==> config.mk <==
export PLATFORM = ihp-sg13g2
export DESIGN_NAME = ycbcr2rgb_flat
export DESIGN_NICKNAME = d
export VERILOG_FILES = /design/src/rtl/ycbcr2rgb_if.sv /design/src/rtl/ycbcr2rgb.sv /design/src/flat_wrapper.sv
export SDC_FILE = /design/constraint.sdc
export NUM_CORES = 1
export LEC_CHECK = 0
export BUFFER_PORTS_ARGS = -buffer_cell sg13g2_buf_2
export CORE_UTILIZATION = 60
export DETAILED_ROUTE_END_ITERATION = 10
export PLACE_DENSITY = 0.9
export SLEW_MARGIN = 20
export SYNTH_ARGS = -nofsm -noshare
export SYNTH_HDL_FRONTEND = slang
export SYNTH_SLANG_ARGS = --single-unit
==> constraint.sdc <==
create_clock -name clk -period 4.85 [get_ports clk]
set_input_delay 0.485 -clock clk [delete_from_list [all_inputs] [get_ports clk]]
set_output_delay 0.485 -clock clk [all_outputs]
set_load 0.005 [all_outputs]
==> src/rtl/ycbcr2rgb_if.sv <==
// Stream bundle for ycbcr2rgb: three dctPort_t lanes in each direction plus the
// global-stall handshake (in_ready mirrors out_ready).
interface ycbcr2rgb_if #(
  parameter int DATA_WIDTH = 10
);
  typedef struct packed {
    logic [DATA_WIDTH-1:0] data;
    logic                  valid;
    logic                  sop;
    logic                  eop;
  } dctPort_t;

  dctPort_t in  [3];
  dctPort_t out [3];
  logic     in_ready;
  logic     out_ready;

  modport master (
    output in,
    input  in_ready,
    input  out,
    output out_ready
  );

  modport slave (
    input  in,
    output in_ready,
    output out,
    input  out_ready
  );
endinterface

==> src/rtl/ycbcr2rgb.sv <==
// Pipelined YCbCr-to-RGB converter (Q8 constants, round-half-up, clamp 0..255).
// Define YCBCR2RGB_PROTO_EN to build the sop/eop protocol checker driving proto_err.
module ycbcr2rgb #(
  parameter int DATA_WIDTH = 10
) (
  input  logic        clk,
  input  logic        rst_n,
  ycbcr2rgb_if.slave  bus,
  output logic        proto_err
);
  localparam int SW = DATA_WIDTH + 1;
  localparam int PW = DATA_WIDTH + 11;

  localparam logic signed [PW-1:0] K_R   = PW'(359);
  localparam logic signed [PW-1:0] K_GB  = PW'(88);
  localparam logic signed [PW-1:0] K_GR  = PW'(183);
  localparam logic signed [PW-1:0] K_B   = PW'(454);
  localparam logic signed [PW-1:0] HALF  = PW'(128);
  localparam logic signed [PW-1:0] ZERO  = '0;
  localparam logic signed [PW-1:0] MAX8  = PW'(255);

  logic en, accept, sop_in, eop_in;

  logic        [7:0]    y_p0, cr_p0, cb_p0;
  logic        [7:0]    y_p1;
  logic signed [SW-1:0] cb_p1, cr_p1;
  logic signed [PW-1:0] ys_p2, pr_p2, pgb_p2, pgr_p2, pb_p2;
  logic signed [PW-1:0] r_p3, g_p3, b_p3;
  logic vld_p0, vld_p1, vld_p2, vld_p3;
  logic sop_p0, sop_p1, sop_p2, sop_p3;
  logic eop_p0, eop_p1, eop_p2, eop_p3;

  function automatic logic signed [PW-1:0] round_q8(input logic signed [PW-1:0] v);
    logic signed [PW-1:0] t;
    t = v + HALF;
    return t >>> 8;
  endfunction

  function automatic logic [DATA_WIDTH-1:0] sat_u8(input logic signed [PW-1:0] v);
    if (v < ZERO)      return '0;
    else if (v > MAX8) return DATA_WIDTH'(8'hFF);
    else               return DATA_WIDTH'(v[7:0]);
  endfunction

  assign en           = bus.out_ready;
  assign bus.in_ready = bus.out_ready;
  assign accept = bus.in[0].valid & bus.in[1].valid & bus.in[2].valid & bus.in_ready;
  assign sop_in = bus.in[0].sop | bus.in[1].sop | bus.in[2].sop;
  assign eop_in = bus.in[0].eop | bus.in[1].eop | bus.in[2].eop;

  always_ff @(posedge clk) begin
    if (en) begin
      // p0: capture raw samples
      y_p0  <= bus.in[0].data[7:0];
      cr_p0 <= bus.in[1].data[7:0];
      cb_p0 <= bus.in[2].data[7:0];
      // p1: remove chroma offset
      y_p1  <= y_p0;
      cb_p1 <= SW'(cb_p0) - SW'(128);
      cr_p1 <= SW'(cr_p0) - SW'(128);
      // p2: Q8 products
      ys_p2  <= PW'(y_p1) << 8;
      pr_p2  <= PW'(cr_p1) * K_R;
      pgb_p2 <= PW'(cb_p1) * K_GB;
      pgr_p2 <= PW'(cr_p1) * K_GR;
      pb_p2  <= PW'(cb_p1) * K_B;
      // p3: sums, rounded back to integer
      r_p3 <= round_q8(ys_p2 + pr_p2);
      g_p3 <= round_q8(ys_p2 - pgb_p2 - pgr_p2);
      b_p3 <= round_q8(ys_p2 + pb_p2);
    end
  end

  always_ff @(posedge clk or negedge rst_n) begin
    if (!rst_n) begin
      {vld_p0, vld_p1, vld_p2, vld_p3} <= '0;
      {sop_p0, sop_p1, sop_p2, sop_p3} <= '0;
      {eop_p0, eop_p1, eop_p2, eop_p3} <= '0;
    end else if (en) begin
      vld_p0 <= accept;
      sop_p0 <= accept & sop_in;
      eop_p0 <= accept & eop_in;
      vld_p1 <= vld_p0;  sop_p1 <= sop_p0;  eop_p1 <= eop_p0;
      vld_p2 <= vld_p1;  sop_p2 <= sop_p1;  eop_p2 <= eop_p1;
      vld_p3 <= vld_p2;  sop_p3 <= sop_p2;  eop_p3 <= eop_p2;
    end
  end

  // p4: clamp and present; lane 2 = R, lane 1 = G, lane 0 = B
  always_ff @(posedge clk or negedge rst_n) begin
    if (!rst_n) begin
      for (int i = 0; i < 3; i++) bus.out[i] <= '0;
    end else if (en) begin
      for (int i = 0; i < 3; i++) begin
        bus.out[i].valid <= vld_p3;
        bus.out[i].sop   <= sop_p3;
        bus.out[i].eop   <= eop_p3;
      end
      bus.out[2].data <= sat_u8(r_p3);
      bus.out[1].data <= sat_u8(g_p3);
      bus.out[0].data <= sat_u8(b_p3);
    end
  end

`ifdef YCBCR2RGB_PROTO_EN
  typedef enum logic {S_IDLE, S_ACTIVE} state_t;
  state_t state, state_nxt;
  logic   err_nxt;

  always_ff @(posedge clk or negedge rst_n) begin
    if (!rst_n) begin
      state     <= S_IDLE;
      proto_err <= 1'b0;
    end else begin
      state     <= state_nxt;
      proto_err <= err_nxt;
    end
  end

  // A sop inside a frame flags an error but restarts the frame.
  always_comb begin
    state_nxt = state;
    err_nxt   = proto_err;
    if (accept) begin
      case (state)
        S_IDLE: begin
          if (!sop_in)      err_nxt   = 1'b1;
          else if (!eop_in) state_nxt = S_ACTIVE;
        end
        S_ACTIVE: begin
          if (sop_in) err_nxt   = 1'b1;
          if (eop_in) state_nxt = S_IDLE;
        end
        default: state_nxt = S_IDLE;
      endcase
    end
  end

  logic unused_bits;
  assign unused_bits = ^{bus.in[0].data[DATA_WIDTH-1:8], bus.in[1].data[DATA_WIDTH-1:8],
                         bus.in[2].data[DATA_WIDTH-1:8]};
`else
  assign proto_err = 1'b0;

  logic unused_bits;
  assign unused_bits = ^{bus.in[0].data[DATA_WIDTH-1:8], bus.in[1].data[DATA_WIDTH-1:8],
                         bus.in[2].data[DATA_WIDTH-1:8], sop_in, eop_in};
`endif
endmodule

==> src/flat_wrapper.sv <==
// flat-port wrapper written by rule: the top's interface ports become plain ports
module ycbcr2rgb_flat 
#(
  parameter int DATA_WIDTH = 10
)
  (clk, rst_n, proto_err, bus_in, bus_in_ready, bus_out, bus_out_ready);
  ycbcr2rgb_if #(.DATA_WIDTH(DATA_WIDTH)) bus_i ();
  input  logic clk;
  input  logic rst_n;
  output logic proto_err;
  input wire logic [$bits(bus_i.in)-1:0] bus_in;
  output wire logic [$bits(bus_i.in_ready)-1:0] bus_in_ready;
  output wire logic [$bits(bus_i.out)-1:0] bus_out;
  input wire logic [$bits(bus_i.out_ready)-1:0] bus_out_ready;
  assign bus_i.in = {>>{bus_in}};
  assign bus_in_ready = bus_i.in_ready;
  assign bus_out = {>>{bus_i.out}};
  assign bus_i.out_ready = bus_out_ready;
  ycbcr2rgb #(.DATA_WIDTH(DATA_WIDTH)) u_core (.clk(clk), .rst_n(rst_n), .bus(bus_i), .proto_err(proto_err));
endmodule
== After elaboration in Yosys (flattened, before gate mapping) ==
Index checks and enable logic that the tools add are counted.
Cells by class
  add/sub/neg operators: 9
  multiply operators: 4
  divide/modulo/power cells: 0
  $lt $le $gt $ge: 6
  eq/ne operators: 0
  shift-type cells: 0
  multiplexer cells: 6
  bitwise gates (word level): 9
  reductions and logical operators: 0
Operator list (count)
  adder 21 x 9 -> 21 bit, second input constant: 3
  adder 17 x 21 -> 21 bit: 2
  greater-than comparator 13 x 9 -> 1 bit, second input constant: 3
  less-than comparator 13 x 1 -> 1 bit, second input constant: 3
  multiplier 9 x 9 -> 18 bit, second input constant: 2
  two-way mux 10 bit: 3
  two-way mux 8 bit: 3
  subtractor 17 x 21 -> 21 bit: 1
  subtractor 21 bit: 1
  multiplier 9 x 10 -> 19 bit, second input constant: 1
  subtractor 8 x 8 -> 9 bit, second input constant: 2
  multiplier 9 x 5 -> 14 bit, second input constant: 1
  bitwise AND 1 bit: 5
  bitwise OR 1 bit: 4
Word-level totals
  register bits: 222
  latch bits: 0
  bits in writable memories: 0
  bits in read-only memories: 0
  input port bits: 42
  memories kept: 0

== Depth between registers and ports, before layout ==
Gate-level depths: netlist (run 1).
  depth in word-level cells: 4
  mapped depth: 18

== Least setup slack after synthesis (run 1) ==
OpenSTA, ideal clock, no wires.
  kind: reg2reg
  from: reg u_core.cr_p1[0]
  to: reg u_core.pr_p2[13]
  setup time: 0.117 ns
  data arrival time: 2.127 ns
  data required time: 4.733 ns
  path slack: 2.606 ns
  stages on the path, launching flop included: 17
  buffers on the path: 4
  clock period less this slack: 2.244 ns
  cell sequence: dfrbpq_1 buf_8 buf_16 nand2b_2 xnor2_1 mux2_1 nor2_2 and3_1 nor3_2 a221oi_1 nor3_2 buf_8 a221oi_1 buf_8 mux2_1 a221oi_1 a21o_1
Between the ends
  longest elaborated chain between the ends: 1
Ends and longest elaborated chain
  from (decl): RTL line ycbcr2rgb.sv:26  | logic signed [SW-1:0] cb_p1, cr_p1;
  from (signal assigned): RTL line ycbcr2rgb.sv:60  | cr_p1 <= SW'(cr_p0) - SW'(128);
  multiplier 9 x 10 -> 19 bit: RTL line ycbcr2rgb.sv:63  | pr_p2 <= PW'(cr_p1) * K_R;
  to (signal assigned): RTL line ycbcr2rgb.sv:63
  to (decl): RTL line ycbcr2rgb.sv:27  | logic signed [PW-1:0] ys_p2, pr_p2, pgb_p2, pgr_p2, pb_p2;
No other way between the ends.
A chain may end at the register's enable or synchronous reset.

== Worst setup path after layout (run 1) ==
  from: reg u_core.cr_p1[4]
  to: reg u_core.pr_p2[13]
Same word-level chain as after synthesis.

==> results of run 1 <==
[kinds of logic (layout without fill, tap and decap cells)]
logic type             count (synthesis)  after routing  synth area share, %
AO/OA/AOI/OAI                        458            458                18.48
buffers and inverters                278            359                9.668
multiplexers                          92             92                6.816
AND/OR/NAND/NOR                      577            577                19.70
XOR/XNOR                             170            170                10.08
flip-flops                           176            176                35.20
other                                  2            144              0.05927
[per-stage QoR]
stage / hold WS (ns) / util (%) / instance area [sq um]
final: 0.2866 / 66.56 / 26880
after global routing: 0.2594 / 66.56 / 26880
after CTS: 0.2714 / 66.56 / 26880
after detailed placement: 0.2805 / 62.62 / 25290
after global placement: 0.2564 / 62.62 / 25290
after floorplan: 0.2520 / - / 25520
[cell type report]
class                           count  area share (%)
Sequential cell                   176           32.07
Clock inverter                     16          0.3240
Multi-Input combinational cell   1297           50.17
Inverter                           72           1.492
Timing Repair Buffer              222           6.459
Tie cell                          144           3.887
Clock buffer                       49           5.595
[critical path: stages (launching register included)]
cell      delay (ns)
dfrbpq_1        0.18
buf_1           0.16
buf_1           0.21
buf_1           0.18
buf_1           0.19
nand2b_2        0.12
o21ai_1         0.07
xnor2_1         0.27
xnor2_1         0.18
and2_1          0.15
a21o_1          0.13
a221oi_1        0.16
nor3_2          0.13
a221oi_1        0.49
mux2_1          0.27
a221oi_1        0.15
a21o_1          0.14
[routing by layer]
metal | vias to the layer above | track usage (%) | part of all wire, %
Metal3 | 612 | 16.76 | 42
Metal2 | 5526 | 27.92 | 51
Metal4 | 6 | 0.3253 | 6.8
Metal1 | 6339 | - | -
Metal5 | - | 0 | 0.017
[power groups by stage]
stage	sequential, mW	combinational [mW]	clock, mW
2_1_floorplan	2.67	2.21	0
3_3_place_gp	2.79	2.38	0
3_5_place_dp	2.81	2.50	0
4_1_cts	2.81	2.54	1.50
5_1_grt	2.85	2.86	1.56
6_report	2.81	2.58	1.48
[flip-flops by register name, indices dropped and copies added (netlist names), 8 cells and up]
signal,flops
u_core.r_p3,12
u_core.b_p3,12
u_core.cb_p0,8
u_core.pgr_p2,15
u_core.pb_p2,13
u_core.cr_p1,8
u_core.pgb_p2,8
u_core.cr_p0,8
u_core.y_p0,8
u_core.cb_p1,8
u_core.g_p3,11
u_core.y_p1,8
u_core.ys_p2,8
u_core.pr_p2,10
u_core.bus.out,27
[worst max-delay path by stage]
stage | startpoint | endpoint | slack, ns | cells past startpoint
after floorplan | u_core.cr_p1[0] | u_core.pr_p2[13] | 2.61 | 16
after global placement | u_core.cr_p1[4] | u_core.pr_p2[13] | 1.77 | 16
after detailed placement | u_core.cr_p1[4] | u_core.pr_p2[13] | 1.67 | 16
after CTS | u_core.cr_p1[4] | u_core.pr_p2[13] | 1.66 | 16
after global routing | u_core.cr_p1[4] | u_core.pr_p2[13] | 1.36 | 16
final | u_core.cr_p1[4] | u_core.pr_p2[13] | 1.58 | 16
[placed cells by master, fill, tap and decap left out, types with 43 or more instances in the layout]
cell,Yosys,layout
a21oi_1,155,155
o21ai_1,201,201
inv_1,69,85
dfrbpq_1,176,176
mux2_1,92,92
nand3_1,48,48
buf_2,43,69
buf_1,133,153
nor2_1,168,168
nand2_1,164,164
tiehi,1,137
nor3_1,43,43
xnor2_1,135,135
==> flow_summary.yaml, run 1 <==
power:
  power_frac_clock_pct: 21.6
  switching_share_pct: 32.11
  p_per_area_nw_per_um2: 255.3
  switchingPower_mw: 2.203
  p_seq_share_pct: 40.9
  p_int_mw: 4.658
  ir_drop_v: 0.003981
  combPwrFrac_pct: 37.5
  p_leak_nw: 1009
  total_power_mw: 6.863
worst_hold_path:
  hp-start: "u_core.cr_p0[7]"
  hold_path_end: "u_core.cr_p1[7]"
  hold_depth: 1
  hp-class: "reg2reg"
global_routing:
  grt_pass1_vias: 11983
  overflow: 0
  grt_pass1_wl_mm: 75.29
  antenna_found_initial: 0
  grt_max_degree: 17
  grt_use_total_pct: 10.97
timing:
  setup_viol: 0
  drv_fanout: 1
  fin_skew_ns: 0.01711
  post-route-min-period_ns: 3.271
  fin_tns_setup_ns: 0
  worst_slew_pin_slew_ns: 0.6343
  max_slew_margin_pct: 74.70
  drv_slew: 0
  rsz0062_at_grt: "no"
  max_freq_mhz: 305.7
  setup_ws_ns: 1.579
  finalCritPeriodShare_pct: 67.45
  final-hold-violation-count: 0
setup_path:
  regToRegSetupSlack_ns: 1.58
  worstReg2RegStart: "u_core.cr_p1[4]"
  worst_setup_path_start_kind: "flop"
  critical_path_class: "reg2reg"
  worstReg2RegEnd: "u_core.pr_p2[13]"
  cp.arrival_ns: 3.53
  cp_data_required_time_ns: 5.11
  worstRegToRegCells: 16
  cp_max_fo: 8
  cp-end-kind: "flop"
floorplan:
  start_util_pct: 60.64
  fp.dieArea_sq_um: 56190
  fp-row-count: 53
  tap_cells: 0
  die_h_um: 237.0
  die_w_um: 237.0
  core-area_sq_um: 40390
  io_pins: 83
drt:
  wire_per_inst_um: 23.72
  wl_metal4_mm: 3.197
  vias_per_cell: 6.317
  drt_iter0_drc: 855
  dr_wl_metal3_mm: 19.87
  vias: 12483
  firstDrtPassIters: 5
  wl_metal2_mm: 23.80
  wl_mm: 46.88
  drtAntennaViolNets: 0
  drc: 0
final_layout:
  drive_above_1_share_pct: 6.832
  nNetsFinal: 2004
  seqCellArea_sq_um: 8622
  diodes: 0
  area_delta_synth_final_pct: 9.764
  fill_cells: 1976
  instances_no_fill: 1976
  multi_input_area_sq_um: 13490
synthesis:
  synth_seq_cells: 176
  synth.largest_area_cell: "dfrbpq_1"
  synth_top_area_share_pct: 35.20
  syn_avg_cell_area_sq_um: 13.97
  ys.flop_type: "dfrbpq_1"
  netlist_instances: 1753
  yosys_warnings: 1
  yosysUniqueCellTypes: 40
  seq_area_frac_synth_pct: 35.20
  synth_area_leaders: "dfrbpq_1 (35%), xnor2_1 (8.0%), o21ai_1 (7.4%)"
  yosys-top-cells-count: "o21ai_1 (201), dfrbpq_1 (176), nor2_1 (168)"
  synth.cell_area_sq_um: 24490
  synth_most_common_cell: "o21ai_1"
clock_tree:
  cts_sinks: 176
  insertion_delay_ns: 0.38
  cts_root_buf: "buf_8"
  cts-buffers-inserted: 49
  cts_setup_buffers: 0
  htreeDepth: 5
  cts_resized: 0
  hold_buffers: 0
  path_clk_slew_ns: 0.03
  clock_path_buffers: 3
  tritoncts: "done"
run:
  cap_viol_max_count: 0
placement:
  pre_cts_slack_ns: 1.671
  gp_congestion: 0.4869
  port_buffers: 69
  hpwlAfterDp_mm: 35.30
  numPlacedInstances: 1911
status:
  violations: "max-fanout violations"
  status: "finished with violations"
Power figures use the tool's default switching activity.
==> inputs of run 2 (changes only) <==
==> constraint.sdc (replaced) <==
create_clock -name clk -period 3.3 [get_ports clk]
set_input_delay 0.33 -clock clk [delete_from_list [all_inputs] [get_ports clk]]
set_output_delay 0.33 -clock clk [all_outputs]
set_load 0.005 [all_outputs]
==> flow_summary.yaml, run 2 (synthesis gave the netlist of run 1 again) <==
final_layout:
  drive_above_1_share_pct: 6.926
  diodes: 0
  final_cell_mix: "o21ai_1 (201), dfrbpq_1 (176), nor2_1 (168)"
  largest_registers: "u_core.bus.out x27, u_core.pgr_p2 x15, u_core.pb_p2 x13"
  mostFrequentLayoutCell: "o21ai_1"
  nNetsFinal: 2006
  finalInstanceArea_sq_um: 26900
  fin_util_pct: 66.61
  area_delta_synth_final_pct: 9.838
  top_register: "u_core.bus.out"
  largest_reg_flops: 27
global_routing:
  grt_pass1_vias: 11988
  grt_use_total_pct: 11.03
  antenna_found_initial: 0
  overflow: 0
  grt_max_degree: 17
  grt_pass1_wl_mm: 75.58
worst_hold_path:
  hold_depth: 2
  hold_path_end: "u_core.cr_p0[6]"
  hp-class: "in2reg"
  hp-start: "bus_in[22]"
clock_tree:
  path_clk_slew_ns: 0.03
  insertion_delay_ns: 0.37
  cts_sinks: 176
  cts_root_buf: "buf_8"
  cts_setup_buffers: 0
  cts-buffers-inserted: 49
  clock_path_buffers: 3
  hold_buffers: 0
  tritoncts: "done"
  cts_resized: 0
  htreeDepth: 5
floorplan:
  tap_cells: 0
  io_pins: 83
  fp-row-count: 53
  core-area_sq_um: 40390
  die_w_um: 237.0
  start_util_pct: 60.64
  die_h_um: 237.0
  fp.dieArea_sq_um: 56190
timing:
  finalCritPeriodShare_pct: 85.39
  drv_fanout: 1
  post-route-min-period_ns: 2.818
  final-hold-violation-count: 0
  max_slew_margin_pct: 73.48
  max_freq_mhz: 354.9
  worst_slew_pin_slew_ns: 0.6651
  fin_tns_setup_ns: 0
  rsz0062_at_grt: "no"
  whs_ns: 0.1473
  setup_viol: 0
  setup_ws_ns: 0.4822
  fin_skew_ns: 0.009166
  drv_slew: 0
setup_path:
  critical_path_class: "reg2reg"
  cp_max_fo: 8
  cp_data_required_time_ns: 3.56
  worstReg2RegEnd: "u_core.pr_p2[13]"
  cp-end-kind: "flop"
  worstRegToRegCells: 15
  regToRegSetupSlack_ns: 0.48
  cp.arrival_ns: 3.07
  worst_setup_path_start_kind: "flop"
  cp-startpoint: "u_core.cr_p1[1]"
  worstReg2RegStart: "u_core.cr_p1[1]"
placement:
  pre_cts_slack_ns: 0.5212
  gp_congestion: 0.5026
  port_buffers: 69
  hpwlAfterDp_mm: 35.29
  place_area_sq_um: 25310
drt:
  drt_iter0_drc: 1015
  drc: 0
  wl_mm: 47.30
  drtAntennaViolNets: 0
  firstDrtPassIters: 5
  vias: 12631
  wire_per_inst_um: 23.91
  vias_per_cell: 6.386
power:
  p_leak_nw: 1017
  p_per_area_nw_per_um2: 376.9
  ir_drop_v: 0.008714
status:
  status: "finished with violations"
  violations: "max-fanout violations"
run:
  cap_viol_max_count: 0
## run 2: critical path, stage by stage, from the launching register on
cell	delay, ns
dfrbpq_1	0.21
buf_1	0.18
buf_1	0.19
buf_1	0.21
xor2_1	0.27
nand3_1	0.14
a221oi_1	0.14
a221oi_1	0.11
a21o_1	0.17
a221oi_1	0.16
nor3_2	0.12
a221oi_1	0.14
buf_1	0.20
mux2_1	0.20
a221oi_1	0.13
a21o_1	0.13
## run 2: cell type report
type	instances	area, sq um
fill	1946	13490
inverter	72	401.0
clock buffer	49	1504
tie	144	1045
sequential	176	8622
clock inverter	16	87.09
timing repair buffer	224	1755
multi-input combinational	1297	13490
## run 2: layer usage
layer   global-route usage (%)  wire, um  part of all wire [%]
Metal2                   28.47     23640                    50
Metal3                   16.59     19990                    42
Metal4                  0.2789      3564                   7.5
Metal5                       0       100                  0.21
## run 2: power by group
| group | internal (mW) | switching [mW] |
|---|---|---|
| Sequential | 3.76 | 0.351 |
| Clock | 1.45 | 0.751 |
| Combinational | 1.63 | 2.19 |
## run 2: metrics by stage
| stage | cells | power (mW) |
|---|---|---|
| 3_3_place_gp | 1913 | 7.600 |
| 5_1_grt | 1978 | 10.69 |
| 6_report | 1978 | 10.14 |
| 4_1_cts | 1978 | 10.10 |
| 2_1_floorplan | 1895 | 7.172 |
| 3_5_place_dp | 1913 | 7.811 |
## run 2: worst max-delay path by stage
stage	to	slack [ns]	cells after the start
6_report	u_core.pr_p2[13]	0.48	15
5_1_grt	u_core.pr_p2[13]	0.25	15
4_1_cts	u_core.pr_p2[13]	0.51	15
3_5_place_dp	u_core.pr_p2[13]	0.52	15
3_3_place_gp	u_core.pr_p2[13]	0.61	15
2_1_floorplan	u_core.pr_p2[13]	1.06	16
==> inputs of run 3 (changes only) <==
--- a/config.mk
+++ b/config.mk
@@ -8,6 +8,7 @@
 export BUFFER_PORTS_ARGS = -buffer_cell sg13g2_buf_2
 export CORE_UTILIZATION = 60
 export DETAILED_ROUTE_END_ITERATION = 10
+export GPL_TIMING_DRIVEN = 0
 export PLACE_DENSITY = 0.9
 export SLEW_MARGIN = 20
 export SYNTH_ARGS = -nofsm -noshare
==> flow_summary.yaml, run 3 (synthesis gave the netlist of run 1 again) <==
status:
  status: "finished with violations"
  violations: "max-fanout violations"
setup_path:
  worstPathCellList: "buf_8 -> buf_2 -> buf_8 -> buf_1 -> buf_8 -> buf_2 -> buf_2 -> buf_1 -> buf_2 -> buf_2 -> buf_1 -> buf_2 -> nor2_1 -> o21ai_1 -> o21ai_1 -> a22oi_1 -> a21oi_1 -> o21ai_1 -> nor2_1 -> nor2_1 -> nor2_1 -> xnor2_1 -> mux2_1"
  path_depth: 23
  critical_path_class: "reg2reg"
  critical-path-max-stage-delay_ns: 0.19
  cp.arrival_ns: 3.39
  cp_data_required_time_ns: 3.55
  worst_setup_path_start_kind: "flop"
  cp_slowest_cell: "dfrbpq_1"
  worstReg2RegStart: "u_core.cr_p1[4]"
  cp-startpoint: "u_core.cr_p1[4]"
  cp_max_fo: 8
  cp.buffers_inverters: 12
  path_delay_family: "buffers and inverters"
  worstRegToRegCells: 23
  cpMostUsedCell: "buf_2"
  cp-end-kind: "flop"
final_layout:
  nNetsFinal: 2169
  final_cell_mix: "buf_1 (242), o21ai_1 (201), dfrbpq_1 (176)"
  area_delta_synth_final_pct: 16.60
  fill_cells: 1853
  largest_registers: "u_core.bus.out x27, u_core.pgr_p2 x15, u_core.pb_p2 x13"
  largest_reg_flops: 27
  top_register: "u_core.bus.out"
  instances_no_fill: 2141
  mostFrequentLayoutCell: "buf_1"
  drive_above_1_share_pct: 9.855
  finalInstanceArea_sq_um: 28560
  diodes: 0
worst_hold_path:
  hold_depth: 2
  hp-class: "in2reg"
  hp-start: "bus_in[4]"
drt:
  vias: 13901
  vias_per_cell: 6.493
  wl_mm: 58.46
  firstDrtPassIters: 5
  wire_per_inst_um: 27.30
  drtAntennaViolNets: 0
  drc: 0
  drt_iter0_drc: 1292
power:
  ir_drop_v: 0.006754
  p_leak_nw: 940.4
  p_per_area_nw_per_um2: 369.9
floorplan:
  fp.dieArea_sq_um: 56190
  start_util_pct: 60.64
  io_pins: 83
  core-area_sq_um: 40390
  fp-row-count: 53
  die_h_um: 237.0
  tap_cells: 0
  die_w_um: 237.0
global_routing:
  grt_max_degree: 17
  grt_use_total_pct: 13.71
  grt_pass1_wl_mm: 90.58
  antenna_found_initial: 0
  overflow: 0
  grt_pass1_vias: 13103
clock_tree:
  tritoncts: "done"
  insertion_delay_ns: 0.38
  cts_root_buf: "buf_8"
  clock_path_buffers: 3
  path_clk_slew_ns: 0.03
  cts_sinks: 176
  htreeDepth: 5
  cts-buffers-inserted: 49
timing:
  fin_tns_setup_ns: 0
  final-hold-violation-count: 0
  rsz0062_at_grt: "no"
  max_freq_mhz: 319.0
  worst_slew_pin_slew_ns: 0.3739
  max_slew_margin_pct: 85.09
  fin_skew_ns: 0.01108
  setup_viol: 0
  whs_ns: 0.1441
  finalCritPeriodShare_pct: 94.99
  drv_fanout: 1
  drv_slew: 0
  post-route-min-period_ns: 3.135
placement:
  gp_congestion: 0.5314
  place_area_sq_um: 26960
  port_buffers: 68
  hpwlAfterDp_mm: 45.28
  numPlacedInstances: 2076
run:
  cap_viol_max_count: 0
-- run 3: worst paths after layout --
path	endpoint	slack (ns)
max	u_core.pgr_p2[9]	0.17
min	u_core.cb_p0[1]	0.14
max reg2reg	u_core.pgr_p2[9]	0.17
min reg2reg	u_core.cb_p1[7]	0.28
max in group asynchronous	u_core.bus.out[31]	2.48
min in group asynchronous	u_core.eop_p2	0.30
-- run 3: what timing repair did --
action	in CTS	in global routing
setup endpoints to repair	0	6
setup buffers	0	0
hold buffers	0	0
gates resized for setup	0	4
-- run 3: report_power, final --
group / switching [mW] / internal [mW] / total [mW]
sequential: 0.211 / 3.76 / 3.97
clock: 0.757 / 1.45 / 2.21
combinational: 2.49 / 1.89 / 4.38
-- run 3: area by class of cell --
cell class / count / area [sq um] / area share [%]
multi-input cells: 1297 / 13490 / 47.23
flip-flops and latches: 176 / 8622 / 30.19
plain buffers: 206 / 1967 / 6.887
clock buffers: 49 / 1504 / 5.267
repair buffers: 181 / 1444 / 5.057
tie cells: 144 / 1045 / 3.659
inverters: 72 / 401.0 / 1.404
clock inverters: 16 / 87.09 / 0.3050
-- run 3: stage by stage --
| stage | power (mW) | worst slack, ns | utilization (%) |
|---|---|---|---|
| after global placement | 7.894 | 0.8199 | 64.72 |
| final | 10.56 | 0.1653 | 70.71 |
| after global routing | 11.10 | 0.06498 | 70.71 |
| after CTS | 10.46 | 0.001539 | 70.69 |
| after floorplan | 7.172 | 1.056 | - |
| after detailed placement | 8.210 | 0.05676 | 66.75 |
-- run 3: layer usage --
metal,global-route usage [%],share of wire (%),wire length (um),vias up
Metal1,-,-,-,6655
Metal2,33.71,46,26730,6250
Metal3,21.08,43,25400,958
Metal4,1.425,10,6070,38
Metal5,0,0.44,259,-
-- run 3: worst register-to-register path: stages, from the launching register on --
cell      delay [ns]
dfrbpq_1        0.19
buf_8           0.08
buf_2           0.14
buf_8           0.11
buf_1           0.17
buf_8           0.13
buf_2           0.13
buf_2           0.12
buf_1           0.19
buf_2           0.15
buf_2           0.14
buf_1           0.16
buf_2           0.17
nor2_1          0.06
o21ai_1         0.10
o21ai_1         0.08
a22oi_1         0.10
a21oi_1         0.12
o21ai_1         0.19
nor2_1          0.07
nor2_1          0.10
nor2_1          0.07
xnor2_1         0.11
mux2_1          0.12
